<file path="config.mk">
export PLATFORM = asap7
export DESIGN_NAME = fetch_unit
export DESIGN_NICKNAME = d
export VERILOG_FILES = /design/src/rtl/fetch_unit.sv
export SDC_FILE = /design/constraint.sdc
export NUM_CORES = 1
export LEC_CHECK = 0
export BUFFER_PORTS_ARGS = -buffer_cell BUFx2_ASAP7_75t_R
export CAP_MARGIN = 20
export CORE_UTILIZATION = 58
export CORNER = TC
export CTS_CLUSTER_DIAMETER = 8
export CTS_CLUSTER_SIZE = 8
export DETAILED_ROUTE_END_ITERATION = 8
export PLACE_DENSITY = 0.94
export REMOVE_ABC_BUFFERS = 1
export SETUP_SLACK_MARGIN = 5.0
export SYNTH_ARGS = -nofsm -noshare
export SYNTH_HDL_FRONTEND = slang
export SYNTH_SLANG_ARGS = --single-unit
export TNS_END_PERCENT = 30
</file>
<file path="constraint.sdc">
# times in ps, capacitances in fF
create_clock -name clk -period 680 [get_ports clk]
set_input_delay 170 -clock clk [delete_from_list [all_inputs] [get_ports clk]]
set_output_delay 170 -clock clk [all_outputs]
set_load 2 [all_outputs]
</file>
<file path="src/rtl/fetch_unit.sv">
// Instruction fetch stage: PC, synchronous ROM interface, instruction register.
// Taken relative branches redirect fetch and squash the two in-flight wrong-path words.
module fetch_unit #(
    parameter int                     PC_WIDTH     = 8,
    parameter int                     INSTR_WIDTH  = 24,
    parameter int                     OFFSET_WIDTH = 8,
    parameter logic [INSTR_WIDTH-1:0] NOP_INSTR    = '0
) (
    input  logic                    clk,
    input  logic                    reset,
    input  logic                    hold,
    input  logic                    pc_rel_branch,
    input  logic [OFFSET_WIDTH-1:0] branch_offset,
    output logic [PC_WIDTH-1:0]     prog_addr,
    output logic                    prog_en,
    input  logic [INSTR_WIDTH-1:0]  prog_data,
    output logic [INSTR_WIDTH-1:0]  instr,
    output logic [5:0]              opcode,
    output logic                    instr_valid,
    output logic [PC_WIDTH-1:0]     pc
);

    typedef enum logic [1:0] {PRIME, RUN, FLUSH} state_t;

    state_t                  r_state,       w_state_nxt;
    logic [PC_WIDTH-1:0]     r_fetch_pc,    w_fetch_pc_nxt;
    logic [PC_WIDTH-1:0]     r_data_addr,   w_data_addr_nxt;
    logic [PC_WIDTH-1:0]     r_pc,          w_pc_nxt;
    logic [INSTR_WIDTH-1:0]  r_instr,       w_instr_nxt;
    logic                    r_instr_valid, w_instr_valid_nxt;
    logic [PC_WIDTH-1:0]     w_offset_ext;
    logic                    w_take;

    assign w_offset_ext = PC_WIDTH'(signed'(branch_offset));
    assign w_take       = pc_rel_branch && r_instr_valid;

    always_ff @(posedge clk or posedge reset) begin
        if (reset) begin
            r_state       <= PRIME;
            r_fetch_pc    <= '0;
            r_data_addr   <= '0;
            r_pc          <= '0;
            r_instr       <= NOP_INSTR;
            r_instr_valid <= 1'b0;
        end else begin
            r_state       <= w_state_nxt;
            r_fetch_pc    <= w_fetch_pc_nxt;
            r_data_addr   <= w_data_addr_nxt;
            r_pc          <= w_pc_nxt;
            r_instr       <= w_instr_nxt;
            r_instr_valid <= w_instr_valid_nxt;
        end
    end

    // hold keeps every default, so the whole pipeline freezes in lockstep with the ROM
    always_comb begin
        w_state_nxt       = r_state;
        w_fetch_pc_nxt    = r_fetch_pc;
        w_data_addr_nxt   = r_data_addr;
        w_pc_nxt          = r_pc;
        w_instr_nxt       = r_instr;
        w_instr_valid_nxt = r_instr_valid;
        if (!hold) begin
            case (r_state)
                PRIME, FLUSH: begin
                    // prog_data is stale or wrong-path here; restart the stream at fetch_pc
                    w_instr_nxt       = NOP_INSTR;
                    w_instr_valid_nxt = 1'b0;
                    w_data_addr_nxt   = r_fetch_pc;
                    w_fetch_pc_nxt    = r_fetch_pc + PC_WIDTH'(1);
                    w_state_nxt       = RUN;
                end
                RUN: begin
                    if (w_take) begin
                        w_fetch_pc_nxt    = r_pc + w_offset_ext;
                        w_instr_nxt       = NOP_INSTR;
                        w_instr_valid_nxt = 1'b0;
                        w_state_nxt       = FLUSH;
                    end else begin
                        w_instr_nxt       = prog_data;
                        w_instr_valid_nxt = 1'b1;
                        w_pc_nxt          = r_data_addr;
                        w_data_addr_nxt   = r_fetch_pc;
                        w_fetch_pc_nxt    = r_fetch_pc + PC_WIDTH'(1);
                    end
                end
                default: w_state_nxt = PRIME;
            endcase
        end
    end

    assign prog_addr   = r_fetch_pc;
    assign prog_en     = !hold && !reset;
    assign instr       = r_instr;
    assign opcode      = r_instr[INSTR_WIDTH-1 -: 6];
    assign instr_valid = r_instr_valid;
    assign pc          = r_pc;

endmodule

</file>
# After elaboration in Yosys (flattened, before gate mapping)
# Index checks and enable logic that the tools add are counted.
word_totals:
  wordCells: 35
  in_bits: 36
  regBits: 51
  out_inout_bits: 48
op_classes:
  eq_ne: 4
  mux: 10
  reduce_logical: 11
  bitwise: 2
  addsub: 2
ops:
  columns: ["op", "count"]
  rows:
  - ["case mux 24 bit (2 select lines)", 1]
  - ["case mux 8 bit (2 select lines)", 2]
  - ["two-way mux 24 bit", 1]
  - ["two-way mux 8 bit", 2]
  - ["adder 8 x 1 -> 8 bit, second input constant", 1]
  - ["adder 8 bit", 1]
  - ["AND reduction 3 bit", 2]
  - ["inequality test 2 bit, second input constant", 2]
  - ["case mux 2 bit (2 select lines)", 1]
  - ["AND reduction 2 bit", 2]
  - ["equality test 2 x 1 -> 1 bit, second input constant", 1]
  - ["equality test 2 bit, second input constant", 1]
  - ["logical AND 1 bit", 2]
  - ["zero test 1 bit", 2]
  - ["zero test 2 bit", 1]
  - ["two-way mux 2 bit", 1]
  - ["inverter 1 bit", 2]
  - ["case mux 1 bit (2 select lines)", 1]
  - ["nonzero test 2 bit", 1]
  - ["OR reduction 2 bit", 1]
  - ["two-way mux 1 bit", 1]

# Longest topological paths before layout
# Gate-level depths: netlist (run 1).
depth:
  depth_word: 4
  depth_mapped: 9
  mapped_depth_nobuf: 9

# Worst setup path before layout (run 1)
# OpenSTA, ideal clock, no wires.
synth_timing:
  path_type: "in2reg"
  from: "in branch_offset[0]"
  to: "reg r_fetch_pc[6], in the netlist prog_addr[6]"
  setup_slack_ps: 290.8
  t_arrival_ps: 366.4
  setup_time_ps: 22.9
  t_required_ps: 657.1
  path_stages: 8
  n_path_buf: 0
  cell_sequence: "AND2x2 FAx1 INVx1 MAJx2 AO221x1 OA211x2 XNOR2x2 AOI21x1"
synth_via:
  elab_chain_len: 3
synth_rtl:
  columns: ["item", "line", "text"]
  rows:
  - ["start: declaration", "13", "input logic [OFFSET_WIDTH-1:0] branch_offset,"]
  - ["adder 8 bit", "75", "w_fetch_pc_nxt = r_pc + w_offset_ext;"]
  - ["two-way mux 8 bit", "74", "if (w_take) begin"]
  - ["case mux 8 bit (2 select lines)", "64", "case (r_state)"]
  - ["end signal: assignment", "47", "r_fetch_pc <= w_fetch_pc_nxt;"]
  - ["end: declaration", "26", "logic [PC_WIDTH-1:0] r_fetch_pc, w_fetch_pc_nxt;"]
# Every way passes these cells.
# A chain may end at the register's enable or synchronous reset.

# Worst setup path after layout (run 1)
layout_timing:
  from: "in hold"
  to: "out prog_en"
layout_via:
  elab_chain_len: 2
layout_rtl:
  columns: ["item", "line", "text"]
  rows:
  - ["start: declaration", "11", "input logic hold,"]
  - ["zero test 1 bit", "93", "assign prog_en = !hold && !reset;"]
  - ["logical AND 1 bit", "93", null]
  - ["end: declaration", "15", "output logic prog_en,"]
# Every way passes these cells.

==> results of run 1 <==
-- metal layers --
metal  track usage (%)  share of wire (%)  wire [µm]  up-vias
M5               2.460                3.5         27        0
M3               17.84                 46        353      227
M2               21.38                 33        255     1519
M1                   -                  -          -     1060
M6                   0                  0          0        0
M7                   0                  0          0        -
M4               3.926                 17        133       34
-- cell usage in the layout (no fill, tap or decap), types with 3 or more instances in the layout --
cell,instances
TIEHIx1_ASAP7_75t_R,51
OA21x2_ASAP7_75t_R,20
AO221x1_ASAP7_75t_R,4
INVx2_ASAP7_75t_R,5
NAND2x1_ASAP7_75t_R,17
BUFx2_ASAP7_75t_R,88
XOR2x2_ASAP7_75t_R,5
OA211x2_ASAP7_75t_R,5
NOR2x1_ASAP7_75t_R,4
AO22x1_ASAP7_75t_R,27
AND2x2_ASAP7_75t_R,6
INVx1_ASAP7_75t_R,43
MAJx2_ASAP7_75t_R,3
OR2x2_ASAP7_75t_R,7
AO21x1_ASAP7_75t_R,12
OR3x1_ASAP7_75t_R,5
XNOR2x2_ASAP7_75t_R,7
DFFASRHQNx1_ASAP7_75t_R,51
-- flip-flops by register name, indices dropped and copies added (netlist names) --
| signal | count |
|---|---|
| instr_valid | 1 |
| prog_addr | 8 |
| r_state | 2 |
| pc | 8 |
| r_data_addr | 8 |
| instr | 24 |
-- power breakdown --
part | internal (mW) | leakage (nW) | switching [mW]
clock network | 0.0153 | 0.853 | 0.0294
registers | 0.140 | 8.87 | 0.0250
logic | 0.118 | 20.4 | 0.119
-- final timing paths --
| check | end | slack (ps) | cells after the start |
|---|---|---|---|
| max in group asynchronous | prog_addr[4]$_DFFE_PP0P_ | 477 | 2 |
| hold reg to reg | r_data_addr[7]$_DFFE_PP0P_ | 59 | 1 |
| setup reg to reg | r_data_addr[5]$_DFFE_PP0P_ | 362 | 4 |
| setup / recovery | prog_en | 281 | 3 |
| min in group asynchronous | instr[21]$_DFFE_PP0P_ | 159 | 2 |
| hold / removal | r_data_addr[7]$_DFFE_PP0P_ | 59 | 1 |
-- cell type report --
class,instances,area [µm²]
clock inverters,2,0.1750
repair buffers,83,6.051
clock buffers,6,0.5686
inverters,49,2.260
well taps,60,1.750
flip-flops and latches,51,19.33
fillers,330,17.36
tie cells,51,2.231
multi-input cells,142,16.32
-- stage by stage --
step / power, mW / hold slack, ps
4_1_cts: 0.4493 / 59.67
3_5_place_dp: 0.4065 / 61.75
6_report: 0.4476 / 58.85
2_1_floorplan: 0.3430 / 58.46
5_1_grt: 0.4640 / 62.12
3_3_place_gp: 0.4012 / 60.64
-- logic make-up after synthesis --
| kind of cell | after synthesis | share of synthesized area [%] |
|---|---|---|
| AO/OA/AOI/OAI | 81 | 24.93 |
| XOR/XNOR | 12 | 4.913 |
| adder cells (fa/ha/maj) | 4 | 1.526 |
| buffers and inverters | 66 | 8.895 |
| flip-flops | 51 | 49.35 |
| other | 1 | 0.1116 |
| AND/OR/NAND/NOR | 45 | 10.27 |
-- critical path, stage by stage --
cell,delay (ps)
BUFx2_ASAP7_75t_R,22
NOR2x1_ASAP7_75t_R,14
BUFx2_ASAP7_75t_R,23
==> results.txt, run 1 <==
* Number of cells in the design after placement: 436
* Run status: completed
* Total global routing track utilization: 9.254%
- Number of hold buffers added after cts: 0
- For the worst-skew pair, the clock arrives at the later sink with an insertion delay of 59 ps.
- Counting flops and latches in the post-synthesis netlist gives 51.
- Height of the chip: 10.22 µm
* Leading register cell type out of synthesis: DFFASRHQNx1_ASAP7_75t_R
* Relative slew slack: 33.99%
* Clock skew after layout: 6.667 ps
- Global route overflow: 0
- Largest buffer count on any clock path: 2
- Final count of negative-setup-slack endpoints: 0
- The worst setup path is launched from an input port.
- After synthesis the cells add up to 39.18 µm².
- Setup repair after global routing missed its margin: false
* Full die area: 104.4 µm²
- Setup WS post-layout: 281.0 ps
* Post-cts sizing count: 0
- The worst register-to-register path begins at r_state[1]$_DFFE_PP0P_.
* Critical path startpoint: hold
* Antenna viol nets, final: 0
- Data arrival time of the worst path: 229 ps
- Pwr dens: 9195 nW/µm²
* # Post-CTS Setup Buffers: 0
* Period utilisation layout: 58.68%
- Prior to clock tree synthesis, the placed netlist has a worst setup slack of 261.7 ps.
- In this run the most critical hold path is launched from r_data_addr[7]$_DFFE_PP0P_.
- I/O pin cnt: 84
* Routed wire length: 769 µm
- Peak supply drop: 2.098 mV
* Detailed-router iteration count before antenna repair: 4
- Max Transition Viols Final: 0
- Dividing the detail-routed wire length by the instance count gives 1.732 µm.
- Entering global routing, the biggest net connects 52 pins.
* Vias in the first global route: 2,628
- Nets@finish: 420
* Worst setup EP type: primary output
* Area added between synthesis and finish: 24.27%
- Cell area reported after detailed placement: 47.94 µm²
- The critical path is of the input port to primary output type.
- Adding up every negative setup slack in the final design gives 0 ps.
* Max Clk Rate: 2506 MHz
* Share of final-layout standard cells stronger than drive strength 1: 41.15%
- I/O Buffers: 83
- Post-synthesis sequential area ratio: 49.35%
- Using the TritonRoute via totals, the vias-per-cell ratio works out to 6.396.
* Total leakage power: 30.16 nW
- The number of clock buffers added by TritonCTS is 5.
* Number of violations reported at the end of detailed-routing iteration 0: 58
- Worst Tran Pin Value: 211.2 ps
* Syn Area/Cell: 0.1507 µm²
- The number of antenna diodes in the final layout is 0.
- TritonCTS built the clock tree.
- Top cells by instance count after synthesis: DFFASRHQNx1_ASAP7_75t_R (51), INVx1_ASAP7_75t_R (44), AO22x1_ASAP7_75t_R (27), OA21x2_ASAP7_75t_R (20)
- The detailed router placed 2,840 vias in this run.
* Required time reported for the critical path endpoint: 510 ps
- Clock-pin slew reported for the worst setup and hold paths after clock tree synthesis: 47 ps
- The congestion estimate from routability-driven global placement came to 0.5319.
- Final critical path time including I/O delays and setup: 399.0 ps
* Synth Instances: 260
* Worst-path maximum fanout: 5
- Post-synth top area share: 49.35%
- After the flow finishes, the layout carries non-filler instances totaling 444.
- From left edge to right edge, the die measures 10.22 µm.
- In this run, distinct cell masters in the synthesized netlist total 34.
* Worst min-delay path category: register to register
- In the synthesized netlist the async set-or-reset flop fraction comes to 100.0%.
* Placement row count: 30
* Starting density of the core: 59.32%
- YS warnings: 1
- The final count of hold timing violations is 0.
- For this run, design rule violations remaining after detail routing come to 0.
- DFFASRHQNx1_ASAP7_75t_R takes more of the synthesized area than any other cell.
* Depth of the CTS H-tree: 2
- The tree built by TritonCTS fans out to 51 sinks.
* Count of maximum capacitance violations: 0
- Top-count cell post-synth: DFFASRHQNx1_ASAP7_75t_R
* DP Wirelength: 587.4 µm
- The tree is rooted in a BUFx2_ASAP7_75t_R.
- The floorplan step defined a core boundary enclosing 66.05 µm².
- Sorting the synthesized cells by area gives the leading types as DFFASRHQNx1_ASAP7_75t_R (49%), AO22x1_ASAP7_75t_R (9.0%), OA21x2_ASAP7_75t_R (5.2%).
- The finished cells cover 48.68 µm².
- Wire length of the first global-routing pass: 1227 µm
- For this run, the share of the core covered by cells in the final layout is 73.71%.
(Power assumes the default switching activity.)
==> run 2, diff against run 1 <==
--- a/config.mk
+++ b/config.mk
@@ -7,12 +7,12 @@
 export LEC_CHECK = 0
 export BUFFER_PORTS_ARGS = -buffer_cell BUFx2_ASAP7_75t_R
 export CAP_MARGIN = 20
-export CORE_UTILIZATION = 58
+export CORE_UTILIZATION = 53
 export CORNER = TC
 export CTS_CLUSTER_DIAMETER = 8
 export CTS_CLUSTER_SIZE = 8
 export DETAILED_ROUTE_END_ITERATION = 8
-export PLACE_DENSITY = 0.94
+export PLACE_DENSITY = 0.88
 export REMOVE_ABC_BUFFERS = 1
 export SETUP_SLACK_MARGIN = 5.0
 export SYNTH_ARGS = -nofsm -noshare
==> constraint.sdc (replaced) <==
# times in ps, capacitances in fF
create_clock -name clk -period 400 [get_ports clk]
set_input_delay 100 -clock clk [delete_from_list [all_inputs] [get_ports clk]]
set_output_delay 100 -clock clk [all_outputs]
set_load 2 [all_outputs]
==> run 2 against run 1 <==
Compared with the run above: clock power increased by 42%; critical path depth increased by 6; sequential share of layout area is 0.059 points lower; first-iteration DRC count increased by 53%; design area is 0.15% higher; hold slack worse by 7.4 ps.
==> results.txt, run 2 (same netlist as run 1, synthesis figures left out) <==
* Run status: completed
- Summed over all cells, the static leakage comes to 30.15 nW.
- The number of global-route vias before repair was 2,637.
- The floorplan step defined a die boundary enclosing 112.3 µm².
- Global routing used 8.492% of the available tracks.
- Relative slew slack: 32.56%
- Routed wire length: 787 µm
- After detailed placement, the design holds a cell count of 440.
- Final count of negative-setup-slack endpoints: 0
- Max Transition Viols Final: 0
- Setup WS post-layout: 84.35 ps
- # Post-CTS Setup Buffers: 0
- Height of the chip: 10.60 µm
- FF/Latch Area: 19.33 µm²
- Sort of element at the start of the critical path: register
- After detailed routing, the wire length on M2 is 281 µm.
* Core Area: 71.41 µm²
- Detailed-router iteration count before antenna repair: 3
- No sink is reached through more buffers than the 2 on the longest clock path.
* Count of maximum capacitance violations: 0
- Combinational fraction of design power: 54.1%
- Count of non-filler cells in the finished layout: 447
- After detailed routing, the M3 layer carries 370 µm of wire.
- In this run, post-CTS hold repair placed 0 buffers.
- Switching power: 0.2949 mW
- Worst Tran Pin Value: 215.8 ps
* Required time reported for the critical path endpoint: 442 ps
* Share of total power consumed by net switching: 39.23%
- The number of clock buffers added by TritonCTS is 5.
- After detailed routing, the average wire length per cell comes to 1.761 µm.
* Worst min-delay path category: input port to register
- Summing all multi-input logic gate instances after layout gives 16.32 µm².
- In this run the tool buffered the top-level ports with 83 buffer cells.
* Via count: 2,879
* Final critical path time including I/O delays and setup: 315.7 ps
- For this design, the sink count on the clock tree is 51.
- Setup total negative slack on the finished layout was measured at 0 ps.
- For this block, the initial DRC count from the detailed router was 89.
- Compared with the post-synthesis result, the final layout area differs by 24.45%.
* Later-pin clock latency in the skew report: 58 ps
* Most common cell after layout, fill and taps aside: BUFx2_ASAP7_75t_R
* DP Wirelength: 581.7 µm
* Clock network fraction of total power: 8.4%
* Largest register FFs: 24
- Wire length of the first global-routing pass: 1244 µm
* Starting density of the core: 54.86%
- Detailed-route vias per instance: 6.441
- Top library cells by usage in the layout, fill and taps aside: BUFx2_ASAP7_75t_R (88), DFFASRHQNx1_ASAP7_75t_R (51), TIEHIx1_ASAP7_75t_R (51), INVx1_ASAP7_75t_R (43), AO22x1_ASAP7_75t_R (27)
* Final Total Pwr: 0.7518 mW
* Period utilisation layout: 78.91%
- Setup repair after global routing left no endpoint under its margin.
- Fill cell count: 381
- Peak supply drop: 3.884 mV
- CTS tree: done
- Antenna viol nets, final: 0
- For this design the top-level I/O count stands at 84.
- At the end of routability-driven placement, the weighted congestion stood at 0.5237.
* Placement row count: 31
- Global route overflow: 0
- At the worst endpoint, the arrival time is 357 ps.
* Post-cts sizing count: 0
- Number of hold-slack violations in the final timing report: 0
- Number of antenna repair diodes: 0
- Worst setup EP type: register
* Clock root buffer: BUFx2_ASAP7_75t_R
- In this run the worst path has a maximum fanout of 4.
* DRC viols: 0
- Clock skew after layout: 6.751 ps
- Placement Setup Slack: 49.60 ps
- Share of final-layout standard cells stronger than drive strength 1: 41.30%
- Hold timing on the final database bottoms out at a slack of 51.48 ps.
- Nets@finish: 422
- Clock-pin slew reported for the worst setup and hold paths after clock tree synthesis: 48 ps
- Total length of routed M4 wires: 105 µm
* Internal power of the cells: 0.4569 mW
- Of the total power, registers draw 37.4%.
* Die extent in x: 10.60 µm
- Depth of the CTS H-tree: 2
- Pwr dens: 15,420 nW/µm²
- The worst setup path is of the register to register kind.
- Max Clk Rate: 3168 MHz
- Maximum number of pins on one net before global-route repair: 52
==> run 2: cell types whose count changed in the layout (fill, tap and decap cells not counted) <==
cell                before  now
INVx5_ASAP7_75t_R        1    0
INVx4_ASAP7_75t_R        1    2
BUFx6f_ASAP7_75t_R       0    1
BUFx10_ASAP7_75t_R       1    0
BUFx3_ASAP7_75t_R        0    1
==> run 2: layout make-up <==
| class | instances | share of cell area [%] |
|---|---|---|
| inverter | 49 | 4.635 |
| clock buffer | 5 | 0.7476 |
| tap | 62 | 3.708 |
| tie | 51 | 4.575 |
| clock inverter | 2 | 0.3289 |
| multi-input combinational | 142 | 33.46 |
| sequential | 51 | 39.65 |
| timing repair buffer | 85 | 12.89 |
==> run 2: final timing paths <==
kind	from	endpoint	slack, ps	depth (start not counted)
worst max register to register	pc[0]$_DFFE_PP0P_	prog_addr[6]$_DFFE_PP0P_	84	9
worst min-delay path	prog_data[23]	instr[23]$_DFFE_PP0P_	51	2
worst min register to register	r_data_addr[7]$_DFFE_PP0P_	r_data_addr[7]$_DFFE_PP0P_	60	1
max in group asynchronous	reset	r_data_addr[3]$_DFFE_PP0P_	264	2
worst max-delay path	pc[0]$_DFFE_PP0P_	prog_addr[6]$_DFFE_PP0P_	84	9
min in group asynchronous	reset	instr[2]$_DFFE_PP0P_	90	2
==> run 2: worst max-delay path: stages (launching register included) <==
cell                     delay, ps
DFFASRHQNx1_ASAP7_75t_R         75
INVx2_ASAP7_75t_R               15
AND2x2_ASAP7_75t_R              25
FAx1_ASAP7_75t_R                29
INVx1_ASAP7_75t_R               17
MAJx2_ASAP7_75t_R               34
AO221x1_ASAP7_75t_R             29
OA211x2_ASAP7_75t_R             36
XNOR2x2_ASAP7_75t_R             28
AOI21x1_ASAP7_75t_R             11
==> run 2: through the flow <==
step / util, % / instance area, µm²
2_1_floorplan: - / 40.12
3_3_place_gp: 67.54 / 48.23
3_5_place_dp: 67.54 / 48.23
4_1_cts: 68.27 / 48.76
5_1_grt: 68.27 / 48.76
6_report: 68.27 / 48.76
==> run 2: per-layer routing <==
layer	global-route usage, %	part of all wire [%]	vias to the layer above
M1	-	-	1063
M2	19.29	36	1570
M3	16.74	47	204
M4	3.338	13	42
M5	2.378	3.7	0
M6	0	0	0
M7	0	0	-
==> run 2: power groups by stage <==
stage | clock network, mW | registers, mW | logic [mW]
final | 0.0634 | 0.281 | 0.407
after detailed placement | 0 | 0.286 | 0.407
after global placement | 0 | 0.285 | 0.400
after CTS | 0.0641 | 0.281 | 0.409
after global routing | 0.0681 | 0.285 | 0.426
after floorplan | 0 | 0.281 | 0.302
==> run 3, diff against run 2 <==
==> constraint.sdc (replaced) <==
# times in ps, capacitances in fF
create_clock -name clk -period 300 [get_ports clk]
set_input_delay 75 -clock clk [delete_from_list [all_inputs] [get_ports clk]]
set_output_delay 75 -clock clk [all_outputs]
set_load 2 [all_outputs]
==> run 3 against run 2 <==
Compared with the run above: total power rose by 38%; clock-buffer cell count up 1; combinational power increased by 40%; fmax increased by 5.5%; setup slack worse by 83 ps; sequential share of layout area decreased by 1.1 points; critical endpoint unchanged; largest cell class unchanged.
==> results.txt, run 3 (same netlist as run 1, synthesis figures left out) <==
- Walking the worst path, the cells encountered are INVx2 > AND2x4 > FAx1 > INVx1 > MAJx2 > AO221x1 > OA211x2 > XNOR2x2 > AOI21x1.
* Period utilisation layout: 99.69%
- Summing all multi-input logic gate instances after layout gives 16.37 µm².
* Kind of cell adding the most delay to the critical path: compound AO/OA/AOI/OAI gates
- Clock-pin slew reported for the worst setup and hold paths after clock tree synthesis: 48 ps
* Required time reported for the critical path endpoint: 342 ps
* Setup repair after global routing missed its margin: true
* Relative slew slack: 76.67%
* Largest register FFs: 24
* Worst Tran Pin Value: 74.67 ps
- 84 I/O pins were placed.
- Nets@finish: 434
- Max Transition Viols Final: 0
- Final routed wire length divided by cell count: 1.730 µm
- The floorplan has 31 rows.
* Total leakage power: 32.10 nW
- Number of antenna repair diodes: 0
- The number of global-route vias before repair came to 2,852.
- Worst min-delay path category: input port to async pin
- For the finished layout, the period the worst path requires is 299.1 ps.
* Fill cell count: 373
- Data arrival time of the worst path: 341 ps
* Die extent in x: 10.60 µm
- Clock buffer count from CTS: 5
* Height of the chip: 10.60 µm
- Antenna viol nets, final: 0
- TritonCTS built the clock tree.
* Worst setup EP type: register
- For this run, the slowest stage of the critical path takes 74 ps.
- The initial utilization of the core area, before any placement, comes to 54.86%.
* Depth of the CTS H-tree: 2
* Clock root buffer: BUFx2_ASAP7_75t_R
- The largest individual stage delay along the critical path comes from the cell DFFASRHQNx1_ASAP7_75t_R.
- Run status: completed
* Full die area: 112.3 µm²
* Final Total Pwr: 1.040 mW
- Last weighted congestion value of the routability-driven placer: 0.5256
* Clk sink count: 51
- Share of final-layout standard cells stronger than drive strength 1: 43.22%
- Across every metal layer, demand over resource in global routing totals 8.705%.
* Top library cells by usage in the layout, fill and taps aside: BUFx2_ASAP7_75t_R (88), DFFASRHQNx1_ASAP7_75t_R (51), TIEHIx1_ASAP7_75t_R (51), INVx1_ASAP7_75t_R (43), AO22x1_ASAP7_75t_R (27)
- Later-pin clock latency in the skew report: 58 ps
* Max Clk Rate: 3344 MHz
- Routed wire length: 796 µm
* Core Area: 71.41 µm²
- DRC viols: 0
* Type of the worst setup path: register to register
- In this run, the number of DRC markers left after iteration 0 of detailed routing was 140.
- In this run, post-CTS hold repair placed 0 buffers.
- Hold WS: 25.86 ps
- Count of maximum capacitance violations: 0
- Entering global routing, the biggest net connects 35 pins.
- Area added between synthesis and finish: 28.03%
* Number of hold-slack violations in the final timing report: 0
- The worst-case IR drop observed on VDD is 5.426 mV.
- The clock passes through at most 2 buffers.
* Buffers & Inverters on Critical Path: 2
- The first global-routing pass estimated 1283 µm of wire.
- In this run the power density over the cells is 20,740 nW/µm².
- Via count: 2,930
- Leaving out fill and tap cells, the most frequent cell in the layout is BUFx2_ASAP7_75t_R.
- Buffers placed on the I/O ports in this run total 83.
- The total overflow left after global routing is 0.
- DP Wirelength: 606.7 µm
* Worst-path maximum fanout: 2
* Clock skew after layout: 6.576 ps
* Detailed-router iteration count before antenna repair: 3
- Sort of element at the start of the critical path: register
* Final count of negative-setup-slack endpoints: 0
* Detailed-route vias per instance: 6.370
- Registers take 19.33 µm².
[run 3: cell count changes in the layout (fill, tap and decap cells not counted)]
cell                delta
BUFx4f_ASAP7_75t_R     +1
INVx5_ASAP7_75t_R      +1
BUFx6f_ASAP7_75t_R     +1
AND2x2_ASAP7_75t_R     -1
INVx3_ASAP7_75t_R      -1
BUFx8_ASAP7_75t_R      +1
AND2x4_ASAP7_75t_R     +1
BUFx3_ASAP7_75t_R     +10
[run 3: final cells by class]
cell class / instances / share of cell area (%)
Inverter: 49 / 4.506
Multi-Input combinational cell: 142 / 32.65
Tap cell: 62 / 3.605
Clock inverter: 2 / 0.3779
Tie cell: 51 / 4.448
Clock buffer: 6 / 1.076
Sequential cell: 51 / 38.55
Timing Repair Buffer: 97 / 14.80
[run 3: timing repair]
item | CTS | global route
setup buffers | 2 | 1
pin swaps | 2 | 6
endpoints found under the setup margin | 2 | 8
gates resized for setup | 1 | 1
[run 3: where the power goes]
group | total (mW) | internal [mW] | switching [mW] | leakage (nW)
sequential | 0.372 | 0.318 | 0.0543 | 8.87
clock | 0.0986 | 0.0323 | 0.0663 | 0.810
combinational | 0.569 | 0.290 | 0.279 | 22.4
total | 1.04 | 0.641 | 0.400 | 32.1
[run 3: path summary, 6_finish.rpt]
kind / startpoint / to / slack (ps) / depth (start not counted)
min in group clk: prog_data[20] / instr[20]$_DFFE_PP0P_ / 27 / 2
hold reg to reg: r_data_addr[7]$_DFFE_PP0P_ / r_data_addr[7]$_DFFE_PP0P_ / 60 / 1
hold / removal: reset / instr[8]$_DFFE_PP0P_ / 26 / 2
setup / recovery: pc[0]$_DFFE_PP0P_ / prog_addr[6]$_DFFE_PP0P_ / 0.9 / 9
setup reg to reg: pc[0]$_DFFE_PP0P_ / prog_addr[6]$_DFFE_PP0P_ / 0.9 / 9
max in group asynchronous: reset / prog_addr[2]$_DFFE_PP0P_ / 193 / 3
[run 3: through the flow]
| stage | utilization [%] | worst slack [ps] | TNS (ps) | std cells | cell area, µm² |
|---|---|---|---|---|---|
| 4_1_cts | 70.07 | 5.536 | 0 | 459 | 50.04 |
| 6_report | 70.23 | 0.9448 | 0 | 460 | 50.16 |
| 3_5_place_dp | 68.72 | -17.98 | -35.73 | 449 | 49.08 |
| 5_1_grt | 70.23 | -8.871 | -14.27 | 460 | 50.16 |
| 3_3_place_gp | 68.72 | -12.01 | -19.18 | 449 | 49.08 |
| 2_1_floorplan | - | -2.147 | -2.147 | 293 | 40.12 |
[run 3: metal layers]
metal | GRT usage, % | up-vias | routed length [µm]
M1 | - | 1088 | -
M2 | 18.86 | 1586 | 269
M3 | 18.25 | 223 | 387
M4 | 3.701 | 33 | 113
M5 | 1.699 | 0 | 25
M6 | 0 | 0 | 0
M7 | 0 | - | 0
